$ cat src/rtl/multi_cpu_control_unit.sv
// multi_cpu_control_unit: instruction-phase FSM and control decoder for the
// multi-cycle MIPS-subset CPU. The state register is the only flop; every
// control line is decoded combinationally from State, opcode, zero and sign.
// Optional feature macro: CU_BRANCH_EXT_EN adds bne and bltz. Without it
// those two opcodes decode as unknown (a two-cycle nop). beq is always present.
module multi_cpu_control_unit (
    input  logic       CLK,
    input  logic       Reset,
    input  logic [5:0] opcode,
    input  logic       zero,
    input  logic       sign,
    output logic [2:0] State,
    output logic       PCWre,
    output logic       IRWre,
    output logic       InsMemRW,
    output logic       RegWre,
    output logic [1:0] RegDst,
    output logic       WrRegDSrc,
    output logic       ALUSrcA,
    output logic       ALUSrcB,
    output logic [2:0] ALUOp,
    output logic       ExtSel,
    output logic [1:0] PCSrc,
    output logic       mRD,
    output logic       mWR,
    output logic       DBDataSrc
);

    localparam logic [2:0] S_IF   = 3'b000;
    localparam logic [2:0] S_ID   = 3'b001;
    localparam logic [2:0] S_AEXE = 3'b110;
    localparam logic [2:0] S_BEXE = 3'b101;
    localparam logic [2:0] S_CEXE = 3'b010;
    localparam logic [2:0] S_MEM  = 3'b011;
    localparam logic [2:0] S_AWB  = 3'b111;
    localparam logic [2:0] S_CWB  = 3'b100;

    localparam logic [5:0] OP_ADD  = 6'b000000;
    localparam logic [5:0] OP_SUB  = 6'b000001;
    localparam logic [5:0] OP_ADDI = 6'b000010;
    localparam logic [5:0] OP_OR   = 6'b010000;
    localparam logic [5:0] OP_AND  = 6'b010001;
    localparam logic [5:0] OP_ORI  = 6'b010010;
    localparam logic [5:0] OP_SLL  = 6'b011000;
    localparam logic [5:0] OP_SLT  = 6'b100110;
    localparam logic [5:0] OP_SW   = 6'b110000;
    localparam logic [5:0] OP_LW   = 6'b110001;
    localparam logic [5:0] OP_BEQ  = 6'b110100;
    localparam logic [5:0] OP_BNE  = 6'b110101;
    localparam logic [5:0] OP_BLTZ = 6'b110110;
    localparam logic [5:0] OP_J    = 6'b111000;
    localparam logic [5:0] OP_JR   = 6'b111001;
    localparam logic [5:0] OP_JAL  = 6'b111010;
    localparam logic [5:0] OP_HALT = 6'b111111;

    logic [2:0] state_q;
    logic [2:0] state_d;

    logic is_sub, is_addi, is_or, is_and, is_ori, is_sll, is_slt;
    logic is_rtype, is_itype, is_alu;
    logic is_sw, is_lw, is_mem;
    logic is_beq, is_bne, is_bltz, is_branch, branch_taken;
    logic is_j, is_jr, is_jal, is_halt;

    // Opcode decode into instruction-class flags; bne/bltz exist only with the extension macro
    always_comb begin
        is_sub   = (opcode == OP_SUB);
        is_addi  = (opcode == OP_ADDI);
        is_or    = (opcode == OP_OR);
        is_and   = (opcode == OP_AND);
        is_ori   = (opcode == OP_ORI);
        is_sll   = (opcode == OP_SLL);
        is_slt   = (opcode == OP_SLT);
        is_rtype = (opcode == OP_ADD) | is_sub | is_or | is_and | is_sll | is_slt;
        is_itype = is_addi | is_ori;
        is_alu   = is_rtype | is_itype;
        is_sw    = (opcode == OP_SW);
        is_lw    = (opcode == OP_LW);
        is_mem   = is_sw | is_lw;
        is_beq   = (opcode == OP_BEQ);
`ifdef CU_BRANCH_EXT_EN
        is_bne   = (opcode == OP_BNE);
        is_bltz  = (opcode == OP_BLTZ);
`else
        is_bne   = 1'b0;
        is_bltz  = 1'b0;
`endif
        is_branch    = is_beq | is_bne | is_bltz;
        branch_taken = (is_beq & zero) | (is_bne & ~zero) | (is_bltz & sign);
        is_j     = (opcode == OP_J);
        is_jr    = (opcode == OP_JR);
        is_jal   = (opcode == OP_JAL);
        is_halt  = (opcode == OP_HALT);
    end

    // Next-state logic; jumps and unknown opcodes finish in ID, halt parks in ID
    always_comb begin
        state_d = S_IF;
        case (state_q)
            S_IF:   state_d = S_ID;
            S_ID: begin
                if (is_halt)        state_d = S_ID;
                else if (is_alu)    state_d = S_AEXE;
                else if (is_branch) state_d = S_BEXE;
                else if (is_mem)    state_d = S_CEXE;
                else                state_d = S_IF;
            end
            S_AEXE: state_d = S_AWB;
            S_CEXE: state_d = S_MEM;
            S_MEM:  state_d = is_lw ? S_CWB : S_IF;
            default: state_d = S_IF;
        endcase
    end

    // State register, forced to IF asynchronously while reset is held low
    always_ff @(posedge CLK or negedge Reset) begin
        if (!Reset) state_q <= S_IF;
        else        state_q <= state_d;
    end

    assign State = state_q;

    // Control decode: steering lines held from ID to the end of the instruction, enables per state
    always_comb begin
        PCWre     = 1'b0;
        IRWre     = 1'b0;
        InsMemRW  = 1'b1;
        RegWre    = 1'b0;
        RegDst    = 2'b00;
        WrRegDSrc = 1'b0;
        ALUSrcA   = 1'b0;
        ALUSrcB   = 1'b0;
        ALUOp     = 3'b000;
        ExtSel    = 1'b0;
        PCSrc     = 2'b00;
        mRD       = 1'b0;
        mWR       = 1'b0;
        DBDataSrc = 1'b0;
        if (state_q == S_IF) begin
            IRWre = 1'b1;
        end else begin
            ALUSrcA   = is_sll;
            ALUSrcB   = is_itype | is_mem;
            ExtSel    = is_addi | is_mem | is_branch;
            WrRegDSrc = is_alu | is_lw;
            DBDataSrc = is_lw;
            if (is_rtype)              RegDst = 2'b10;
            else if (is_itype | is_lw) RegDst = 2'b01;
            if (is_sub | is_branch)    ALUOp = 3'b001;
            else if (is_sll)           ALUOp = 3'b010;
            else if (is_or | is_ori)   ALUOp = 3'b011;
            else if (is_and)           ALUOp = 3'b100;
            else if (is_slt)           ALUOp = 3'b110;
            if (is_j | is_jal)         PCSrc = 2'b11;
            else if (is_jr)            PCSrc = 2'b10;
            else if ((state_q == S_BEXE) && branch_taken) PCSrc = 2'b01;
            PCWre  = (state_d == S_IF);
            RegWre = (state_q == S_AWB) | (state_q == S_CWB) | ((state_q == S_ID) & is_jal);
            mRD    = ((state_q == S_MEM) | (state_q == S_CWB)) & is_lw;
            mWR    = (state_q == S_MEM) & is_sw;
        end
        if (!Reset) begin
            PCWre  = 1'b0;
            IRWre  = 1'b0;
            RegWre = 1'b0;
            mRD    = 1'b0;
            mWR    = 1'b0;
        end
    end

endmodule

$ cat config.mk
export PLATFORM = asap7
export DESIGN_NAME = multi_cpu_control_unit
export DESIGN_NICKNAME = d
export VERILOG_FILES = /design/src/rtl/multi_cpu_control_unit.sv
export SDC_FILE = /design/constraint.sdc
export NUM_CORES = 1
export LEC_CHECK = 0
export BUFFER_PORTS_ARGS = -buffer_cell BUFx2_ASAP7_75t_R
export CAP_MARGIN = 20
export CORE_UTILIZATION = 49
export CORNER = BC
export DETAILED_ROUTE_END_ITERATION = 8
export PLACE_DENSITY = 0.8
export SYNTH_ARGS = -nofsm -noshare
export SYNTH_HDL_FRONTEND = slang
export SYNTH_SLANG_ARGS = --single-unit
$ cat constraint.sdc
# times in ps, capacitances in fF
create_clock -name CLK -period 174 [get_ports CLK]
set_input_delay 8.7 -clock CLK [delete_from_list [all_inputs] [get_ports CLK]]
set_output_delay 8.7 -clock CLK [all_outputs]
set_load 5 [all_outputs]
==> flow_metrics.py, run 1 <==
metrics = {
    "status": {
        "outcome": "finished, violations left",
        "failed_checks": "negative setup slack",
    },
    "power_and_ir_drop": {
        "vdd_drop_max_mv": 11.90,
        "pwr_density_cell_nw_per_um2": 25220,
        "leakage_nw": 9.964,
    },
    "clocking": {
        "cts_tree": "done",
        "insertion_delay_ps": 26,
        "path_clk_slew_ps": 8,
        "cts_max_level": 1,
        "cts-root-buf": "BUFx2",
        "clock_sinks": 3,
        "clock_path_buffers": 2,
        "numCtsBuffers": 3,
    },
    "drt": {
        "wl_m2_um": 93,
        "drc": 0,
        "vias_per_cell": 6.161,
        "dr.pass1.iters": 3,
        "route.m3.wl_um": 122,
        "first_iter_violations": 6,
        "antenna_left": 0,
        "wl_m4_um": 24,
        "detail_route.wl_per_cell_um": 1.483,
        "wl_um": 258,
        "vias": 1072,
    },
    "floorplanning": {
        "die_w_um": 6.478,
        "fp.coreArea_sq_um": 19.13,
        "pin_count": 31,
        "initial_utilization": 0.5137,
        "num_rows": 16,
        "die_h_um": 6.478,
        "die_area_sq_um": 41.96,
    },
    "setup_path": {
        "path_max_fanout": 4,
        "critPathCaptureType": "output pin",
        "start_kind": "flip-flop",
        "criticalPathCategory": "reg -> out",
        "cp.arrival_ps": 180,
        "critPathRequiredTime_ps": 165,
    },
    "synth": {
        "ys_seq_area_frac": 0.1157,
        "yosys.area_share.simple": 0.4896,
        "avgSynthCellArea_sq_um": 0.1034,
        "synth_fa_ha_area_frac": 0,
        "synth_compound_area_frac": 0.2582,
        "yosys.area_share.xor_xnor": 0.01632,
        "synth_comb_area_leader": "simple AND/OR/NAND/NOR gates",
        "yosysUniqueCellTypes": 23,
        "ys_warn_count": 1,
        "netlist_instances": 95,
        "ys_seq_elements": 3,
        "synth.cell_area_sq_um": 9.827,
    },
    "final_layout": {
        "final_util": 0.7683,
        "num_antenna_cells": 0,
        "largest_reg_flops": 3,
        "nFillCells": 110,
        "drive_above_1_share": 0.5704,
        "stdcell_area_sq_um": 14.70,
        "final_common_cell": "BUFx2",
        "syn_to_final_growth_pct": 49.55,
        "final_cell_mix": "BUFx2, BUFx3, INVx1",
        "nets": 153,
    },
    "placement": {
        "io_buffers": 28,
        "place.gp.congestion": 0.5127,
        "placed_area_sq_um": 13.73,
        "dpl.hpwl_um": 205.8,
    },
    "timing": {
        "layout_setup_ws_ps": -15.05,
        "finClkSkew_ps": 1.046,
        "hold_viol_final": 0,
        "rsz0062_at_grt": "true",
        "period_needed_ps": 189.1,
        "finalCritPeriodShare": 1.087,
        "worstMarginPinSlew_ps": 37.43,
        "timing.fmax_ghz": 5.290,
        "drv_slew": 0,
        "setup_viol": 13,
        "relSlewSlack": 0.8830,
    },
    "grt": {
        "grt_overflow": 0,
        "use_m4": 0.02500,
        "busiest_layer": "M2",
        "grt_pass1_wl_um": 436,
        "grtUsagem3": 0.1524,
        "m2_usage": 0.1688,
        "grtUsageTotal": 0.07961,
        "grt_max_degree": 11,
        "grt_pass1_vias": 1024,
    },
    "run": {
        "maxCapViolCount": 0,
    },
    "min_path": {
        "hp-class": "in -> async",
    },
}
==> stage by stage <==
stage	instances	worst slack, ps	hold slack (ps)	TNS (ps)	power (mW)
2_1_floorplan	98	3.758	-8.204	0	0.2404
4_1_cts	174	-12.60	5.325	-65.55	0.3698
5_1_grt	174	-18.83	6.404	-148.9	0.3831
3_3_place_gp	166	-0.1526	13.58	-0.1526	0.3018
3_5_place_dp	166	-2.335	13.06	-2.335	0.3048
6_report	174	-15.05	6.734	-80.55	0.3707
==> critical path, cell delays in order, from the launching register on <==
cell and delay, ps:
DFFASRHQNx1 50, INVx1 15, OR4x1 27, OA211x2 30
AND5x2 18, BUFx6f 14
==> power by group <==
part	total, mW	switching [mW]	internal (mW)
clock	0.0449	0.0149	0.0300
sequential	0.0469	0.0114	0.0355
combinational	0.279	0.154	0.125
total	0.371	0.181	0.190
==> synth_stat cells, drive strengths merged <==
master / number / area (sq um)
OA21: 8 / 0.8165
OR5: 1 / 0.1166
NAND2: 4 / 0.3499
OR3: 4 / 0.3499
AO21: 2 / 0.1750
OR4: 6 / 0.6124
AND3: 6 / 0.5249
TIEHI: 1 / 0.04374
INV: 11 / 0.4811
BUF: 8 / 0.6561
XNOR2: 1 / 0.1604
AO22: 2 / 0.2624
OA211: 4 / 0.4666
NOR2: 8 / 0.6998
AND2: 5 / 0.4374
OR2: 8 / 0.6998
AOI211: 4 / 0.6998
AOI21: 1 / 0.1166
DFFASRHQN: 3 / 1.137
AND5: 2 / 0.4082
AND4: 6 / 0.6124
==> final timing paths <==
kind,slack (ps),startpoint,endpoint,cells after the start
worst max-delay path,-15,State[2],PCWre,5
worst min-delay path,7,Reset,State[0],3
worst max register to register,30,State[2],State[2],4
worst min register to register,68,State[0],State[1],2
max in group asynchronous,153,Reset,State[1],3
min in group CLK,29,opcode[2],State[0],4
==> cell type report <==
cell class | count | area, sq um | area share
tap | 32 | 0.9331 | 0.06349
sequential | 3 | 1.137 | 0.07738
tie | 4 | 0.1750 | 0.01190
multi-input combinational | 72 | 7.567 | 0.5149
timing repair buffer | 48 | 4.097 | 0.2788
clock buffer | 4 | 0.2916 | 0.01984
inverter | 11 | 0.4957 | 0.03373
==> cell families after synthesis <==
group           count (synthesis)
compound gates                 21
xor+xnor                        1
buf+inv                        19
flops                           3
other cells                     1
simple gates                   50
==> repair_timing <==
action | in CTS | in global routing
pin swaps | 0 | 0
setup buffers | 2 | 0
cloned | 0 | 0
gates resized for setup | 15 | 0
hold buffers | 2 | 0
endpoints found under the hold margin | 3 | 0
endpoints found under the setup margin | 13 | 13
==> metal layers <==
| metal | vias up | share of wire |
|---|---|---|
| M7 | - | 0 |
| M6 | 0 | 0 |
| M5 | 0 | 0.066 |
| M4 | 18 | 0.093 |
| M3 | 70 | 0.47 |
| M2 | 556 | 0.36 |
| M1 | 428 | - |
(Power assumes the default switching activity.)
==> run 2, diff against run 1 <==
==> constraint.sdc (replaced) <==
# times in ps, capacitances in fF
create_clock -name CLK -period 174 [get_ports CLK]
set_input_delay 34.8 -clock CLK [delete_from_list [all_inputs] [get_ports CLK]]
set_output_delay 34.8 -clock CLK [all_outputs]
set_load 5 [all_outputs]
==> run 2 against run 1 <==
Combinational power rose by 45%. First-iteration DRC count rose to 6.5 times the previous value. Critical path depth rose by 2. Hold slack improved by 11 ps. Clock-buffer cell count did not move. Critical path type is now in -> out. Clock power rose by 7.1%. Die area did not move. The run still ends with negative setup slack unresolved. Maximum frequency fell by 15%. Largest cell class unchanged. Via count rose by 32%.
==> flow_metrics.py, run 2 (synthesis gave the netlist of run 1 again) <==
metrics = {
    "setup_path": {
        "crit_end": "PCWre",
        "timing.rr.start": "State[2]",
        "cp_slowest_cell": "OR5x1",
        "cp_cell_sequence": "BUFx2 -> INVx2 -> OR5x1 -> OR4x1 -> OA211x2 -> AND5x2 -> BUFx6f",
        "cpPeakStageDelay_ps": 37,
        "critPathLaunch": "opcode[0]",
        "r2r-end": "State[2]",
        "crit_buf_inv": 3,
        "r2r.worst_path.cells": 5,
        "start_kind": "input port",
        "cp.arrival_ps": 188,
        "rrSetupSlack_ps": 15,
        "cp_num_cells": 7,
        "criticalPathCategory": "in -> out",
        "critPathCaptureType": "output pin",
        "critPathRequiredTime_ps": 139,
        "crit_family": "simple AND/OR/NAND/NOR gates",
        "path_max_fanout": 4,
    },
    "timing": {
        "whs_ps": 17.59,
        "hold_viol_final": 0,
        "rsz0062_at_grt": "true",
        "finalCritPeriodShare": 1.280,
        "relSlewSlack": 0.8758,
        "drv_slew": 0,
        "finClkSkew_ps": 1.592,
        "layout_setup_ws_ps": -48.79,
        "tns_ps": -553.1,
        "timing.fmax_ghz": 4.489,
        "worstMarginPinSlew_ps": 39.73,
        "period_needed_ps": 222.8,
        "setup_viol": 18,
    },
    "floorplanning": {
        "die_h_um": 6.478,
        "die_w_um": 6.478,
        "initial_utilization": 0.5137,
        "pin_count": 31,
        "die_area_sq_um": 41.96,
        "num_rows": 16,
        "fp.coreArea_sq_um": 19.13,
    },
    "placement": {
        "placed_area_sq_um": 15.70,
        "dp_slack_ps": -54.21,
        "io_buffers": 28,
        "dpl.hpwl_um": 233.4,
        "place.gp.congestion": 0.4782,
        "placed_cells": 184,
    },
    "drt": {
        "detail_route.wl_per_cell_um": 2.439,
        "wl_m2_um": 134,
        "first_iter_violations": 39,
        "maxUsedRoutingLayer": "M5",
        "wl_um": 483,
        "route.m3.wl_um": 235,
        "vias_per_cell": 7.146,
        "antenna_left": 0,
        "vias": 1415,
        "dr.pass1.iters": 4,
        "wl_m4_um": 60,
        "drc": 0,
    },
    "power_and_ir_drop": {
        "power.total_mw": 0.4975,
        "pwr_density_cell_nw_per_um2": 26370,
        "leakage_nw": 14.58,
        "vdd_drop_max_mv": 15.38,
    },
    "final_layout": {
        "stdcell_area_sq_um": 18.87,
        "final_cell_mix": "BUFx3, BUFx6f, BUFx2",
        "finalNonFillerCells": 198,
        "largest_reg_flops": 3,
        "drive_above_1_share": 0.6928,
        "syn_to_final_growth_pct": 91.99,
        "final_util": 0.9863,
        "final_common_cell": "BUFx3",
        "nets": 177,
        "num_antenna_cells": 0,
        "nFillCells": 14,
    },
    "grt": {
        "grtUsageTotal": 0.1206,
        "grt_pass1_wl_um": 628,
        "grt_max_degree": 8,
        "grt_overflow": 0,
        "grt_pass1_vias": 1282,
    },
    "clocking": {
        "cts_max_level": 1,
        "cts-root-buf": "BUFx2",
        "cts_tree": "done",
        "numCtsBuffers": 3,
        "insertion_delay_ps": 27,
        "cts_hold_buf": 0,
        "clock_path_buffers": 2,
        "clock_sinks": 3,
        "path_clk_slew_ps": 9,
    },
    "min_path": {
        "hp-class": "in -> async",
    },
    "status": {
        "outcome": "finished, violations left",
        "failed_checks": "negative setup slack",
    },
    "run": {
        "maxCapViolCount": 0,
    },
}
==> run 2: cell count changes in the layout (fill, tap and decap cells not counted), moves of 2 or more <==
cell	before	now
NOR2x1	8	6
BUFx12f	0	2
INVx2	1	4
NOR2x2	0	2
INVx1	10	5
BUFx3	21	40
BUFx6f	4	19
BUFx2	27	15
INVx3	0	2
==> run 2: how the worst min path moves through the flow <==
stage	startpoint	end	slack [ps]	depth (start not counted)
CTS	Reset	State[1]	18	2
global placement	Reset	State[0]	46	2
detailed placement	Reset	State[0]	46	2
global route	Reset	State[1]	17	2
floorplan	Reset	State[0]	18	0
finish	Reset	State[1]	18	2
==> run 2: timing repair <==
action,in CTS,in global routing
pin swaps,19,4
setup buffers,7,5
setup endpoints to repair,18,18
resized for setup,51,8
==> run 2: power by group <==
group / internal [mW] / switching (mW) / total, mW / leakage, nW
logic: 0.203 / 0.201 / 0.404 / 14.1
clock network: 0.0301 / 0.0181 / 0.0481 / 0.174
registers: 0.0355 / 0.00985 / 0.0453 / 0.326
total: 0.268 / 0.229 / 0.497 / 14.6
==> run 2: final cells by class <==
cell class                      instances  area [sq um]  area share
Sequential cell                         3         1.137     0.06028
Tie cell                                4        0.1750    0.009274
Timing Repair Buffer                   72         7.596      0.4026
Inverter                               11        0.5978     0.03168
Clock buffer                            4        0.2916     0.01546
Tap cell                               32        0.9331     0.04946
Multi-Input combinational cell         72         8.136      0.4312
==> run 2: routing by layer <==
layer,vias to the layer above,GRT usage
M1,476,-
M2,722,0.2045
M3,167,0.2703
M4,50,0.03700
M5,0,0.07480
M6,0,0
M7,-,0
==> run 3, diff against run 2 <==
Settings changed: RECOVER_POWER set to 100.
==> run 3 against run 2 <==
Sequential share of layout area about the same. Critical path depth did not move. First-iteration DRC count is the same. Critical path type unchanged. Highest routed layer unchanged. Clock skew did not move. Largest power group unchanged. Combinational power about the same. The flow still finishes with violations (negative setup slack).
==> flow_metrics.py, run 3 (synthesis gave the netlist of run 1 again) <==
metrics = {
    "placement": {
        "placed_area_sq_um": 15.70,
        "place.gp.congestion": 0.4782,
        "dpl.hpwl_um": 233.4,
        "io_buffers": 28,
    },
    "drt": {
        "first_iter_violations": 39,
        "drc": 0,
        "wl_um": 483,
        "vias_per_cell": 7.146,
        "antenna_left": 0,
        "vias": 1415,
        "dr.pass1.iters": 4,
        "detail_route.wl_per_cell_um": 2.439,
    },
    "setup_path": {
        "cp_slowest_cell": "OR5x1",
        "cp.arrival_ps": 188,
        "crit_family": "simple AND/OR/NAND/NOR gates",
        "path_max_fanout": 4,
        "critPathRequiredTime_ps": 139,
        "timing.rr.start": "State[2]",
        "start_kind": "input port",
        "critPathLaunch": "opcode[0]",
        "cpPeakStageDelay_ps": 37,
        "criticalPathCategory": "in -> out",
        "cp_cell_sequence": "BUFx2 -> INVx2 -> OR5x1 -> OR4x1 -> OA211x2 -> AND5x2 -> BUFx6f",
        "critPathCaptureType": "output pin",
        "crit_buf_inv": 3,
    },
    "final_layout": {
        "final_common_cell": "BUFx3",
        "drive_above_1_share": 0.6928,
        "syn_to_final_growth_pct": 91.84,
        "largest_reg_flops": 3,
        "nets": 177,
        "num_antenna_cells": 0,
        "nFillCells": 15,
        "final_cell_mix": "BUFx3, BUFx6f, BUFx2",
        "stdcell_area_sq_um": 18.85,
    },
    "clocking": {
        "cts_tree": "done",
        "numCtsBuffers": 3,
        "clock_path_buffers": 2,
        "path_clk_slew_ps": 9,
        "clock_sinks": 3,
        "cts-root-buf": "BUFx2",
        "insertion_delay_ps": 27,
        "cts_max_level": 1,
    },
    "grt": {
        "grt_pass1_vias": 1282,
        "grt_max_degree": 8,
        "grt_overflow": 0,
        "grtUsageTotal": 0.1206,
        "grt_pass1_wl_um": 628,
    },
    "status": {
        "failed_checks": "negative setup slack",
        "outcome": "finished, violations left",
    },
    "timing": {
        "finClkSkew_ps": 1.592,
        "finalCritPeriodShare": 1.280,
        "hold_viol_final": 0,
        "setup_viol": 18,
        "tns_ps": -553.2,
        "rsz0062_at_grt": "true",
        "timing.fmax_ghz": 4.489,
        "layout_setup_ws_ps": -48.79,
        "period_needed_ps": 222.8,
        "relSlewSlack": 0.8758,
        "drv_slew": 0,
        "worstMarginPinSlew_ps": 39.73,
    },
    "run": {
        "maxCapViolCount": 0,
    },
    "floorplanning": {
        "initial_utilization": 0.5137,
        "die_area_sq_um": 41.96,
        "pin_count": 31,
        "die_w_um": 6.478,
        "num_rows": 16,
        "fp.coreArea_sq_um": 19.13,
        "die_h_um": 6.478,
    },
    "power_and_ir_drop": {
        "pwr_density_cell_nw_per_um2": 26380,
        "leakage_nw": 14.56,
        "vdd_drop_max_mv": 15.38,
    },
    "min_path": {
        "hp-class": "in -> async",
    },
}
## run 3: layout make-up
cell class	count	area, sq um	share of cell area
sequential	3	1.137	0.06032
clock buffer	4	0.2916	0.01547
timing repair buffer	72	7.582	0.4022
inverter	11	0.5978	0.03171
multi-input combinational	72	8.136	0.4316
tie	4	0.1750	0.009281
tap	32	0.9331	0.04950
## run 3: worst reg2reg max path: stages, from the launching register on
cell and delay (ps):
DFFASRHQNx1 53, INVx2 15, OR4x1 28, OA211x2 30, BUFx3 15, INVx1 6
## run 3: path summary, 6_finish.rpt
check,to,slack [ps],cells past startpoint
max in group asynchronous,State[0],142,2
min in group CLK,State[0],53,4
min,State[1],19,2
max reg2reg,State[2],15,5
min reg2reg,State[1],77,3
max,PCWre,-49,7
## run 3: per-stage QoR
stage / hold WS (ps) / util / total power, mW / instances / worst slack, ps
after floorplan: 17.90 / - / 0.2525 / 98 / -33.87
after global placement: 45.53 / 0.8209 / 0.3640 / 184 / -52.57
after detailed placement: 45.93 / 0.8209 / 0.3680 / 184 / -54.21
after CTS: 18.28 / 0.9474 / 0.4504 / 194 / -43.31
after global routing: 19.10 / 0.9855 / 0.5057 / 198 / -50.96
final: 19.42 / 0.9855 / 0.4973 / 198 / -48.79
## run 3: timing repair
item                                    CTS  global route
endpoints found under the setup margin   18            18
resized for setup                        51             8
pin swaps                                19             4
setup buffers                             7             5
hold buffers                              0             0
cloned                                    0             0
## run 3: power breakdown
| part | switching [mW] | internal (mW) |
|---|---|---|
| clock | 0.0181 | 0.0301 |
| sequential | 0.00985 | 0.0355 |
| combinational | 0.201 | 0.202 |
| total | 0.229 | 0.268 |
## run 3: metal layers
metal	wire, um	track usage
M2	134	0.2045
M3	235	0.2703
M4	60	0.03700
M5	53	0.07480
M6	0	0
M7	0	0
